## config.mk

```make
export PLATFORM = asap7
export DESIGN_NAME = match_accumulator_flat
export DESIGN_NICKNAME = d
export VERILOG_FILES = /design/src/rtl/match_acc_pkg.sv /design/src/rtl/match_acc_if.sv /design/src/rtl/match_accumulator_sat_counter.sv /design/src/rtl/match_accumulator.sv /design/src/flat_wrapper.sv
export SDC_FILE = /design/constraint.sdc
export NUM_CORES = 1
export LEC_CHECK = 0
export BUFFER_PORTS_ARGS = -buffer_cell BUFx2_ASAP7_75t_R
export CAP_MARGIN = 10
export CORE_MARGIN = 1
export CORE_UTILIZATION = 45
export CORNER = WC
export CTS_CLUSTER_SIZE = 40
export DETAILED_ROUTE_END_ITERATION = 8
export PLACE_DENSITY_LB_ADDON = 0.25
export SYNTH_ARGS = -nofsm -noshare
export SYNTH_HDL_FRONTEND = slang
export SYNTH_HIERARCHICAL = 1
export SYNTH_MINIMUM_KEEP_SIZE = 0
export SYNTH_SLANG_ARGS = --single-unit
```

## constraint.sdc

```tcl
# times in ps, capacitances in fF
create_clock -name clk -period 530 [get_ports clk]
set_clock_uncertainty 20 [all_clocks]
set_input_delay 106 -clock clk [delete_from_list [all_inputs] [get_ports clk]]
set_output_delay 106 -clock clk [all_outputs]
set_load 5 [all_outputs]
```

## src/rtl/match_acc_pkg.sv

```systemverilog
// Shared types and constants for the match accumulator slice.
package match_acc_pkg;

    // Default width of the match and beat counters.
    localparam int CNT_W_DEFAULT = 8;

    // Frame-level FSM states.
    typedef enum logic [1:0] {
        IDLE  = 2'd0,
        ACCUM = 2'd1,
        HOLD  = 2'd2
    } state_t;

endpackage

```

## src/rtl/match_acc_if.sv

```systemverilog
// Beat input / frame result handshake bundle for the match accumulator.
interface match_acc_if #(
    parameter int CNT_W = 8
);

    logic             match_in;
    logic             in_valid;
    logic             in_last;
    logic             in_ready;
    logic             out_valid;
    logic             out_ready;
    logic [CNT_W-1:0] match_cnt;
    logic [CNT_W-1:0] beat_cnt;
    logic             all_match;
    logic             any_match;
    logic             overflow;

    // Producer of beats and consumer of results.
    modport master (
        output match_in, in_valid, in_last, out_ready,
        input  in_ready, out_valid, match_cnt, beat_cnt, all_match, any_match, overflow
    );

    // The accumulator itself.
    modport slave (
        input  match_in, in_valid, in_last, out_ready,
        output in_ready, out_valid, match_cnt, beat_cnt, all_match, any_match, overflow
    );

endinterface

```

## src/rtl/match_accumulator_sat_counter.sv

```systemverilog
// Saturating up-counter with a parallel load; never wraps past all-ones.
module sat_counter #(
    parameter int CNT_W = 8
) (
    input  logic             clk,
    input  logic             rst,
    input  logic             load,
    input  logic [CNT_W-1:0] load_val,
    input  logic             inc,
    output logic [CNT_W-1:0] count,
    output logic             sat
);

    assign sat = (count == {CNT_W{1'b1}});

    // Load starts a new frame's count; increments stop at the ceiling.
    always_ff @(posedge clk or posedge rst) begin
        if (rst) begin
            count <= '0;
        end else if (load) begin
            count <= load_val;
        end else if (inc && !sat) begin
            count <= count + 1'b1;
        end
    end

endmodule

```

## src/rtl/match_accumulator.sv

```systemverilog
// Counts matching beats across a frame and presents the frame summary
// on a valid/ready result port, holding it until the consumer takes it.
module match_accumulator
    import match_acc_pkg::*;
#(
    parameter int CNT_W = CNT_W_DEFAULT
) (
    input logic        clk,
    input logic        rst,
    match_acc_if.slave bus
);

    localparam logic [1:0] ST_IDLE  = IDLE;
    localparam logic [1:0] ST_ACCUM = ACCUM;
    localparam logic [1:0] ST_HOLD  = HOLD;

    logic [1:0]       state;
    logic [1:0]       next_state;
    logic             in_ready_q;
    logic             out_valid_q;
    logic             all_q;
    logic             any_q;
    logic             ovf_q;
    logic             accept;
    logic             first_beat;
    logic             more_beat;
    logic [CNT_W-1:0] match_count;
    logic [CNT_W-1:0] beat_count;
    logic             match_sat;
    logic             beat_sat;

    assign accept     = bus.in_valid && in_ready_q;
    assign first_beat = accept && (state == ST_IDLE);
    assign more_beat  = accept && (state == ST_ACCUM);

    // Next-state selection: beats move toward HOLD, the consumer releases HOLD.
    always_comb begin
        next_state = state;
        case (state)
            ST_IDLE, ST_ACCUM: begin
                if (accept) begin
                    next_state = bus.in_last ? ST_HOLD : ST_ACCUM;
                end
            end
            ST_HOLD: begin
                if (out_valid_q && bus.out_ready) begin
                    next_state = ST_IDLE;
                end
            end
            default: next_state = ST_IDLE;
        endcase
    end

    // State register with handshake flags decoded from the upcoming state,
    // so in_ready stays low through reset and rises on the first clock after.
    always_ff @(posedge clk or posedge rst) begin
        if (rst) begin
            state       <= ST_IDLE;
            in_ready_q  <= 1'b0;
            out_valid_q <= 1'b0;
        end else begin
            state       <= next_state;
            in_ready_q  <= (next_state != ST_HOLD);
            out_valid_q <= (next_state == ST_HOLD);
        end
    end

    // Frame flags: reloaded on a frame's first beat, folded on later beats.
    always_ff @(posedge clk or posedge rst) begin
        if (rst) begin
            all_q <= 1'b0;
            any_q <= 1'b0;
            ovf_q <= 1'b0;
        end else if (first_beat) begin
            all_q <= bus.match_in;
            any_q <= bus.match_in;
            ovf_q <= 1'b0;
        end else if (more_beat) begin
            all_q <= all_q & bus.match_in;
            any_q <= any_q | bus.match_in;
            if (beat_sat) begin
                ovf_q <= 1'b1;
            end
        end
    end

    sat_counter #(.CNT_W(CNT_W)) u_match_cnt (
        .clk      (clk),
        .rst      (rst),
        .load     (first_beat),
        .load_val ({{(CNT_W-1){1'b0}}, bus.match_in}),
        .inc      (more_beat && bus.match_in),
        .count    (match_count),
        .sat      (match_sat)
    );

    sat_counter #(.CNT_W(CNT_W)) u_beat_cnt (
        .clk      (clk),
        .rst      (rst),
        .load     (first_beat),
        .load_val ({{(CNT_W-1){1'b0}}, 1'b1}),
        .inc      (more_beat),
        .count    (beat_count),
        .sat      (beat_sat)
    );

    logic unused_match_sat;
    assign unused_match_sat = match_sat;

    assign bus.in_ready  = in_ready_q;
    assign bus.out_valid = out_valid_q;
    assign bus.match_cnt = match_count;
    assign bus.beat_cnt  = beat_count;
    assign bus.all_match = all_q;
    assign bus.any_match = any_q;
    assign bus.overflow  = ovf_q;

endmodule

```

## src/flat_wrapper.sv

```systemverilog
// flat-port wrapper written by rule: the top's interface ports become plain ports
module match_accumulator_flat import match_acc_pkg::*;
#(
    parameter int CNT_W = CNT_W_DEFAULT
)
  (clk, rst, bus_match_in, bus_in_valid, bus_in_last, bus_out_ready, bus_in_ready, bus_out_valid, bus_match_cnt, bus_beat_cnt, bus_all_match, bus_any_match, bus_overflow);
  match_acc_if #(.CNT_W(CNT_W)) bus_i ();
  input logic clk;
  input logic rst;
  input wire logic [$bits(bus_i.match_in)-1:0] bus_match_in;
  input wire logic [$bits(bus_i.in_valid)-1:0] bus_in_valid;
  input wire logic [$bits(bus_i.in_last)-1:0] bus_in_last;
  input wire logic [$bits(bus_i.out_ready)-1:0] bus_out_ready;
  output wire logic [$bits(bus_i.in_ready)-1:0] bus_in_ready;
  output wire logic [$bits(bus_i.out_valid)-1:0] bus_out_valid;
  output wire logic [$bits(bus_i.match_cnt)-1:0] bus_match_cnt;
  output wire logic [$bits(bus_i.beat_cnt)-1:0] bus_beat_cnt;
  output wire logic [$bits(bus_i.all_match)-1:0] bus_all_match;
  output wire logic [$bits(bus_i.any_match)-1:0] bus_any_match;
  output wire logic [$bits(bus_i.overflow)-1:0] bus_overflow;
  assign bus_i.match_in = bus_match_in;
  assign bus_i.in_valid = bus_in_valid;
  assign bus_i.in_last = bus_in_last;
  assign bus_i.out_ready = bus_out_ready;
  assign bus_in_ready = bus_i.in_ready;
  assign bus_out_valid = bus_i.out_valid;
  assign bus_match_cnt = bus_i.match_cnt;
  assign bus_beat_cnt = bus_i.beat_cnt;
  assign bus_all_match = bus_i.all_match;
  assign bus_any_match = bus_i.any_match;
  assign bus_overflow = bus_i.overflow;
  match_accumulator #(.CNT_W(CNT_W)) u_core (.clk(clk), .rst(rst), .bus(bus_i));
endmodule
```

==> summary.md, run 1 <==
| Metric | Value |
|---|---|
| Slew HR | 65.2% |
| Critical path class | reg -> reg |
| Worst-Skew Late Latency | 72 ps |
| Critical path data arrival time | 517 ps |
| HPWL Detailed | about 310 um |
| Simple-Gate Fraction of Synth Area | 23.2% |
| Mapped Area | ~20 um^2 |
| Cells after DPL | 257 |
| RePlAce Congestion | 0.508 |
| Synth Warn # | 35 |
| First-pass DRT Iterations | 3 |
| M3 wire length | 193 um |
| RSZ-0062 raised after global routing | no |
| Final Cycle Share | 86.7% |
| Non-Filler Instances | 261 |
| Synth area leaders | DFFASRHQNx1 42%, INVx1 7.3%, AOI211x1 7.0% |
| Die height | around 8.6 um |
| Row Count | 24 |
| Storage cell area | roughly 8.3 um^2 |
| Status | finished, final reports clean |
| Critical path startpoint category | flop |
| Adder-Cell Fraction of Synth Area | 0% |
| Seq/Total Area, Yosys | 41.9% |
| Nets | 220 |
| Root Driver | BUFx2 |
| LEAKAGE | about 210 nW |
| Final Power | 216 uW |
| Worst path cell trace | INVx2 -> AND3x1 -> AND2x2 -> INVx1 -> OR3x1 -> OA211x2 -> AO21x1 |
| CTS Buffer Depth | 2 |
| Power Dens Cells | between 8000 and 9000 nW/um^2 |
| Critical Path End Type | flop |
| Crit path max-delay family | simple AND/OR/NAND/NOR gates |
| Hold buffer count at CTS | 0 |
| Total grt overflow | 0 |
| Hold Path Class | in -> async |
| Setup violations, final | 0 |
| Worst path bufs/invs | 2 |
| Post-synth top area share | 41.9% |
| #FFs+latches synth | 22 |
| Slowest CP cell | DFFASRHQNx1 |
| Post-synthesis compound-gate area fraction | a little under a quarter |
| WP depth | 7 |
| Number of port buffers | 26 |
| Ant. Diodes | 0 |
| Fin. Hold Viols | 0 |
| Largest family of logic cells by synthesized area | compound AO/OA/AOI/OAI gates |
| First-pass GRT wire length | 630 um |
| Syn Area/Cell | about 0.13 um^2 |
| Via density | around 5.8 |
| WL M2 | roughly 150 um |
| Worst vdd rail ir drop | 0.00154 V |
| Initial core utilization | between 40 and 50% |
| First DRT Iteration DRCs | 28 |
| Max-cap viol count | 0 |
| Via Count | 1505 |
| Core area | 42.7 um^2 |
| Synth Instances | about 150 |
| Path depth of the worst reg2reg path | 7 |
| Slew @ Worst Pin | 111 ps |
| # DRC | 0 |
| Post-CTS setup buffers | 0 |
| Post-route setup TNS | 0 ps |
| Reg clk slew, reported paths | about 61 ps |
| CTS buffer count | 3 |
| Full die area | 74.8 um^2 |
| ANT nets after route | 0 |
| Pre-CTS WS | approximately 71 ps |
| Filler instances | 255 |
| Total GRT Usage | 6.45% |
| Post-CTS Resized | 0 |
| Syn-to-layout area delta | 24.7% |
| Minimum clock period | 460 ps |
| Yosys cell types | 29 |
| Share of cells above drive strength 1 | about 27% |
| FMAX | 2180 MHz |
| Critical Path RT | 588 ps |
| Wire length on M4 | roughly 30 um |
| Max stage delay on crit path | around 120 ps |
| Final WS setup | 70.5 ps |
| Die Wd | 8.65 um |
| TritonCTS clock tree | done |
| WL per Instance | 1.46 um |
| Area leader, netlist | DFFASRHQNx1 |
| Clock Sinks | 22 |
| H-tree Lvls | 1 |
| IO Pins | 27 |
| CP Max Fanout | 8 |
| Number of global-route vias before repair | 1427 |
| Xor/xnor share of the synthesized area | 0% |
| Area occupied by multi-input gates | 9.35 um^2 |
| Drt total wl | 380 um |
| Pins Over Slew Limit | 0 |
| Largest net degree at the start of global routing | 14 |
-- state kept, by name, summed over array words and instances (netlist names) --
register and cells:
u_core/bus.any_match 1, u_core/state 1, u_core/u_beat_cnt/count 8, u_core/bus.in_ready 1, u_core/bus.all_match 1, u_core/bus.overflow 1
u_core/bus.out_valid 1, u_core/u_match_cnt/count 8
-- path summary, 6_finish.rpt --
check,slack (ps),end,startpoint
setup / recovery,70,u_core/u_beat_cnt/count[1],u_core/bus.in_ready
hold / removal,21,u_core/state[0],rst
setup reg to reg,70,u_core/u_beat_cnt/count[1],u_core/bus.in_ready
hold reg to reg,69,u_core/bus.all_match,u_core/bus.all_match
max in group asynchronous,421,u_core/u_match_cnt/count[6],rst
min in group clk,39,u_core/bus.out_valid,bus_out_ready
-- power breakdown --
part           switching [mW]  internal [mW]  leakage, nW
sequential             0.0228         0.0601         52.8
combinational          0.0650         0.0470          148
clock                  0.0117        0.00953         6.13
total                  0.0995          0.117          207
-- synth_stat cells --
cell type	number
DFFASRHQNx1	22
OAI21x1	1
NOR2x2	2
TIEHIx1	3
BUFx2	2
OA211x2	4
AOI22x1	1
AO22x2	1
AO21x1	13
INVx1	33
OR2x2	2
NOR2x1	4
NOR3x1	2
OA21x2	8
INVx2	1
AND4x2	1
AO22x1	2
OR3x1	12
OR5x2	2
AND3x1	5
BUFx6f	2
AOI211x1	8
AND5x1	2
AND4x1	4
OR4x1	7
INVx4	1
TIELOx1	1
AND2x2	3
AO32x1	2
-- through the flow --
step / hold slack, ps / area [um^2] / utilization (%)
6_report: 20.7 / 24.8 / 58.1
5_1_grt: 20.3 / 24.8 / 58.1
4_1_cts: 22.3 / 24.8 / 58.1
3_5_place_dp: 70.3 / 24.4 / 57.2
3_3_place_gp: 69.9 / 24.4 / 57.2
2_1_floorplan: 63.3 / 21.3 / -
-- worst register-to-register path: stages, from the launching register on --
cell	delay, ps
DFFASRHQNx1	121
INVx2	29
AND3x1	59
AND2x2	57
INVx1	36
OR3x1	57
OA211x2	52
AO21x1	35
-- kinds of logic (layout without fill, tap and decap cells) --
| family | after synthesis | in the layout |
|---|---|---|
| AND/OR/NAND/NOR | 46 | 46 |
| buffers and inverters | 39 | 68 |
| flip-flops | 22 | 22 |
| other | 4 | 37 |
| AO/OA/AOI/OAI | 40 | 40 |
-- per-layer routing --
layer	up-vias	part of all wire, %	GRT usage, %
M3	78	51	13.5
M6	0	0	0
M1	611	-	-
M7	-	0	0
M2	804	39	13.9
M4	12	7.9	1.96
M5	0	2.1	1.77
-- placed cells by master, fill, tap and decap left out, types with 5 or more instances in the layout --
cell and count:
TIELOx1 14, INVx1 33, AND3x1 5, AOI211x1 8
AO21x1 13, BUFx2 32, TIEHIx1 23, DFFASRHQNx1 22
OR4x1 7, OR3x1 12, OA21x2 8
-- cell type report --
type	count	share of cell area [%]
clock buffers	4	1.59
inverters	35	6.41
multi-input cells	86	37.7
flip-flops and latches	22	33.6
well taps	48	5.64
tie cells	37	6.53
repair buffers	29	8.52
(Power assumes the default switching activity.)
==> run 2: changes to the inputs <==
--- a/config.mk
+++ b/config.mk
@@ -5,8 +5,11 @@
 export SDC_FILE = /design/constraint.sdc
 export NUM_CORES = 1
 export LEC_CHECK = 0
+export ABC_AREA = 1
 export BUFFER_PORTS_ARGS = -buffer_cell BUFx2_ASAP7_75t_R
 export CAP_MARGIN = 10
+export CELL_PAD_IN_SITES_DETAIL_PLACEMENT = 0
+export CELL_PAD_IN_SITES_GLOBAL_PLACEMENT = 1
 export CORE_MARGIN = 1
 export CORE_UTILIZATION = 45
 export CORNER = WC
==> run 2 against run 1 <==
Maximum frequency shrank 3.2%. Critical endpoint is now u_core/u_beat_cnt/count[3]. Combinational power rose by 46%. Global-route usage fell by 0.67 points. Largest power group unchanged. Synthesized cell count rose by 32%. Die area grew 22%. Critical path type unchanged. Clock-buffer cell count down 1.
==> summary.md, run 2 <==
| Metric | Value |
|---|---|
| Path depth of the worst reg2reg path | 6 (-1) |
| Post-CTS setup buffers | 0 (unchanged) |
| Hold slack final | 23.0 ps (+2.35 ps) |
| FMAX | 2110 MHz (-3.2%) |
| Number of global-route vias before repair | 1530 (+7.2%) |
| HPWL Detailed | 325 um (+4.2%) |
| Total GRT Usage | 5.78% (-0.67 points) |
| First-pass GRT wire length | 676 um (+7.3%) |
| Via density | 5.32 (-7.7%) |
| Mapped Area | 25.7 um^2 (+29%) |
| Critical path data arrival time | 507 ps (-11 ps) |
| Total grt overflow | 0 (unchanged) |
| Syn-to-layout area delta | 17.1% |
| Worst vdd rail ir drop | 0.00209 V (+36%) |
| Finished layout cell area | 30.1 um^2 (+21%) |
| Syn Area/Cell | 0.129 um^2 (-2.0%) |
| Initial core utilization | 46.9% (+0.36 points) |
| Critical Path RT | 562 ps (-26 ps) |
| Nets | 265 (+20%) |
| RSZ-0062 raised after global routing | no |
| LEAKAGE | 272 nW (+31%) |
| Placed Area | 29.9 um^2 (+22%) |
| Setup violations, final | 0 (unchanged) |
| Status | finished, final reports clean |
| Synth Warn # | 35 (unchanged) |
| Final Power | 269 uW (+24%) |
| ANT nets after route | 0 (unchanged) |
| Max-cap viol count | 0 (unchanged) |
| RePlAce Congestion | 0.524 (+3.1%) |
| Largest net degree at the start of global routing | 14 (unchanged) |
| Root Driver | BUFx2 |
| Ant. Diodes | 0 (unchanged) |
| Worst-Skew Late Latency | 71 ps (about the same) |
| H-tree Lvls | 1 (unchanged) |
| First DRT Iteration DRCs | 12 (-57%) |
| Non-Filler Instances | 311 (+19%) |
| Post-route setup TNS | 0 ps (unchanged) |
| Hold Path Class | in -> async |
| Die height | 9.56 um (+11%) |
| Post-CTS Resized | 0 (unchanged) |
| Synth Instances | 199 (+32%) |
| Pins Over Slew Limit | 0 (unchanged) |
| Drt total wl | 394 um (+3.7%) |
| M3 wire length | 171 um (-11%) |
| TritonCTS clock tree | done |
| Number of port buffers | 26 (unchanged) |
| Minimum clock period | 474 ps (+15.0 ps) |
| Top Registers | u_core/u_beat_cnt/count: 8 flops, u_core/u_match_cnt/count: 8 flops |
| Share of cells above drive strength 1 | 30.4% (+3.1 points) |
| CTS buffer count | 3 (unchanged) |
| CTS Buffer Depth | 2 (unchanged) |
| Most common cell after layout, fill and taps aside | BUFx2 |
| Final Cycle Share | 89.5% (+2.8 points) |
| Row Count | 27 (+13%) |
| CP Max Fanout | 10 (+2) |
| Clock Sinks | 22 (unchanged) |
| IO Pins | 27 (unchanged) |
| Slew @ Worst Pin | 149 ps (+38.0 ps) |
| Via Count | 1656 (+10%) |
| Reg clk slew, reported paths | 59 ps (-2 ps) |
| Full die area | 91.3 um^2 (+22%) |
| # DRC | 0 (unchanged) |
| Core area | 54.7 um^2 (+28%) |
| Critical Path End Type | flop |
| Cells after DPL | 308 (+20%) |
| Power Dens Cells | 8930 nW/um^2 (+2.4%) |
| Wire length on M4 | 26 um (-13%) |
| Fin. Hold Viols | 0 (unchanged) |
| WL M2 | 181 um (+22%) |
| Critical path class | reg -> reg |
| Most frequent cells in the layout | 33 x BUFx2, 32 x INVx1, 23 x TIEHIx1 |
| Critical path startpoint category | flop |
| First-pass DRT Iterations | 3 (unchanged) |
| Slew HR | 53.3% (-12 points) |
| Die Wd | 9.56 um (+11%) |
| Hold buffer count at CTS | 0 (unchanged) |
| WL per Instance | 1.27 um (-13%) |
==> run 2: power by group <==
group	switching [mW]	total [mW]	internal [mW]	leakage, nW
Sequential	0.0270	0.0884	0.0613	54.4
Combinational	0.0965	0.164	0.0673	215
Clock	0.0117	0.0163	0.00461	2.83
==> run 2: final cells by class <==
class	count	area [um^2]
Tap cell	54	1.57
Clock buffer	3	0.219
Fill cell	333	24.6
Multi-Input combinational cell	127	14.2
Tie cell	37	1.62
Inverter	37	1.81
Sequential cell	22	8.34
Timing Repair Buffer	31	2.33
==> run 2: final timing paths <==
| path | from | endpoint | slack [ps] |
|---|---|---|---|
| max | u_core/bus.out_valid | u_core/u_beat_cnt/count[3] | 56 |
| min | rst | u_core/bus.all_match | 23 |
| max reg2reg | u_core/bus.out_valid | u_core/u_beat_cnt/count[3] | 56 |
| min reg2reg | u_core/bus.overflow | u_core/bus.overflow | 66 |
| max in group asynchronous | rst | u_core/u_beat_cnt/count[4] | 421 |
| min in group clk | bus_match_in | u_core/bus.any_match | 40 |
==> run 2: worst max-delay path, stage by stage, from the launching register on <==
cell and delay, ps:
DFFASRHQNx1 133, NAND2x1 47, NOR2x2 40, INVx1 81
NAND2x2 59, OR2x2 55, NAND2x2 18
==> run 2: metrics by stage <==
stage               setup WS (ps)  utilization (%)
floorplan                    46.0                -
global placement             47.8             54.6
detailed placement           44.2             54.6
CTS                          55.1             55.0
global route                 35.9             55.0
finish                       55.5             55.0
==> run 2: routing by layer <==
metal	global-route usage [%]	share of wire [%]	vias up
M1	-	-	690
M2	14.4	46	901
M3	10.3	43	50
M4	1.33	6.6	15
M5	2.35	3.6	0
M6	0	0	0
M7	0	0	-
==> run 3: changes to the inputs <==
--- a/config.mk
+++ b/config.mk
@@ -5,13 +5,12 @@
 export SDC_FILE = /design/constraint.sdc
 export NUM_CORES = 1
 export LEC_CHECK = 0
-export ABC_AREA = 1
 export BUFFER_PORTS_ARGS = -buffer_cell BUFx2_ASAP7_75t_R
 export CAP_MARGIN = 10
 export CELL_PAD_IN_SITES_DETAIL_PLACEMENT = 0
 export CELL_PAD_IN_SITES_GLOBAL_PLACEMENT = 1
 export CORE_MARGIN = 1
-export CORE_UTILIZATION = 45
+export CORE_UTILIZATION = 44
 export CORNER = WC
 export CTS_CLUSTER_SIZE = 40
 export DETAILED_ROUTE_END_ITERATION = 8
==> run 3 against run 2 <==
Via count fell by 3.0%. Sequential share of layout area increased by 5.9 points. Clock-buffer cell count is 1 higher. Critical path depth up 1. Final cell count down 16%. Largest power group unchanged.
==> summary.md, run 3 (synthesis gave the netlist of run 1 again) <==
| Metric | Value |
|---|---|
| Post-route setup TNS | 0 ps (unchanged) |
| Share of cells above drive strength 1 | 27.2% (-3.1 points) |
| Syn-to-layout area delta | 24.7% |
| Worst-Skew Late Latency | 72 ps (about the same) |
| # DRC | 0 (unchanged) |
| CP Max Fanout | 8 (-2) |
| Fin. Hold Viols | 0 (unchanged) |
| Critical path class | reg -> reg |
| Pins Over Slew Limit | 0 (unchanged) |
| Most common cell after layout, fill and taps aside | INVx1 |
| Slew HR | 64.7% (+11 points) |
| First-pass GRT wire length | 634 um (-6.2%) |
| Via Count | 1607 (-3.0%) |
| Final Cycle Share | 85.6% (-3.9 points) |
| Largest net degree at the start of global routing | 14 (unchanged) |
| Full die area | 76.1 um^2 (-17%) |
| Critical path startpoint category | flop |
| Post-CTS setup buffers | 0 (unchanged) |
| Pre-CTS WS | 69.6 ps (+25.5 ps) |
| FMAX | 2200 MHz (+4.5%) |
| Clock Sinks | 22 (unchanged) |
| Slew @ Worst Pin | 113 ps (-36.5 ps) |
| LEAKAGE | 207 nW (-24%) |
| Die Wd | 8.72 um (-8.7%) |
| Critical path data arrival time | 511 ps (+5 ps) |
| Reg clk slew, reported paths | 61 ps (+3 ps) |
| H-tree Lvls | 1 (unchanged) |
| Most frequent cells in the layout | 33 x INVx1, 32 x BUFx2, 23 x TIEHIx1 |
| Number of port buffers | 26 (unchanged) |
| HPWL Detailed | 302 um (-6.9%) |
| Status | finished, final reports clean |
| Worst vdd rail ir drop | 0.00132 V (-37%) |
| Total grt overflow | 0 (unchanged) |
| Critical Path End Type | flop |
| Slowest CP cell | DFFASRHQNx1 |
| RePlAce Congestion | 0.517 (-1.2%) |
| Placed Area | 24.4 um^2 (-18%) |
| RSZ-0062 raised after global routing | no |
| Initial core utilization | 45.8% (-1.1 points) |
| Power Dens Cells | 8750 nW/um^2 (-2.0%) |
| Max stage delay on crit path | 119 ps (-14 ps) |
| CTS buffer count | 3 (unchanged) |
| Die height | 8.72 um (-8.7%) |
| First-pass DRT Iterations | 3 (unchanged) |
| Hold slack final | 21.9 ps (-1.10 ps) |
| ANT nets after route | 0 (unchanged) |
| Nets | 220 (-17%) |
| Top Registers | u_core/u_beat_cnt/count: 8 flops, u_core/u_match_cnt/count: 8 flops |
| IO Pins | 27 (unchanged) |
| Drt total wl | 386 um (-2.0%) |
| Core area | 43.4 um^2 (-21%) |
| Number of global-route vias before repair | 1440 (-5.9%) |
| WL per Instance | 1.48 um (+17%) |
| Max-cap viol count | 0 (unchanged) |
| Minimum clock period | 454 ps (-20.6 ps) |
| Total GRT Usage | 6.37% (+0.59 points) |
| Ant. Diodes | 0 (unchanged) |
| Hold Path Class | in -> async |
| Setup violations, final | 0 (unchanged) |
| First DRT Iteration DRCs | 22 (+10) |
| Hold buffer count at CTS | 0 (unchanged) |
| Row Count | 24 (-11%) |
| CTS Buffer Depth | 2 (unchanged) |
| Via density | 6.16 (+16%) |
| Critical Path RT | 587 ps (+25 ps) |
| TritonCTS clock tree | done |
| Final WS setup | 76.1 ps (+20.6 ps) |
| Worst path cell trace | INVx2 -> AND3x1 -> AND2x2 -> INVx1 -> OR3x1 -> OA211x2 -> AO21x1 |
| Root Driver | BUFx2 |
| Post-CTS Resized | 0 (unchanged) |
| Finished layout cell area | 24.8 um^2 (-18%) |
| Final Power | 217 uW (-19%) |
run 3: report_power, final:
group	internal [mW]	total, mW	switching, mW
clock	0.00954	0.0216	0.0121
combinational	0.0469	0.112	0.0650
sequential	0.0601	0.0834	0.0233
total	0.117	0.217	0.100
run 3: layer usage:
layer  vias to the layer above  track usage (%)  part of all wire [%]  wire length, um
M7                           -                0                     0                0
M4                          14             1.98                   7.0               27
M3                          84             12.5                    50              193
M5                           0             1.85                   2.1                8
M2                         898             14.7                    40              156
M6                           0                0                     0                0
M1                         611                -                     -                -
run 3: final cells by class:
type | count | area (um^2)
Inverter | 35 | 1.59
Sequential cell | 22 | 8.34
Fill cell | 262 | 18.6
Multi-Input combinational cell | 86 | 9.35
Timing Repair Buffer | 29 | 2.11
Tie cell | 37 | 1.62
Tap cell | 48 | 1.40
Clock buffer | 4 | 0.394
run 3: worst max-delay path, delay by kind of cell (launching register included):
kind	cells	cell delay [ps]
and+or+nand+nor	3	169
DFF	1	119
AOI/OAI and AO/OA	2	88
buffers and inverters	2	63
run 3: path summary, 6_finish.rpt:
path	from	end	slack, ps	cells after the start
worst max-delay path	u_core/bus.in_ready	u_core/u_beat_cnt/count[1]	76	7
worst min-delay path	rst	u_core/bus.overflow	22	2
worst max register to register	u_core/bus.in_ready	u_core/u_beat_cnt/count[1]	76	7
worst min register to register	u_core/bus.all_match	u_core/bus.all_match	70	1
max in group asynchronous	rst	u_core/u_match_cnt/count[5]	422	2
min in group clk	bus_match_in	u_core/bus.all_match	37	3
run 3: per-stage QoR:
step,cells,util (%)
2_1_floorplan,184,-
3_3_place_gp,257,56.3
3_5_place_dp,257,56.3
4_1_cts,261,57.2
5_1_grt,261,57.2
6_report,261,57.2
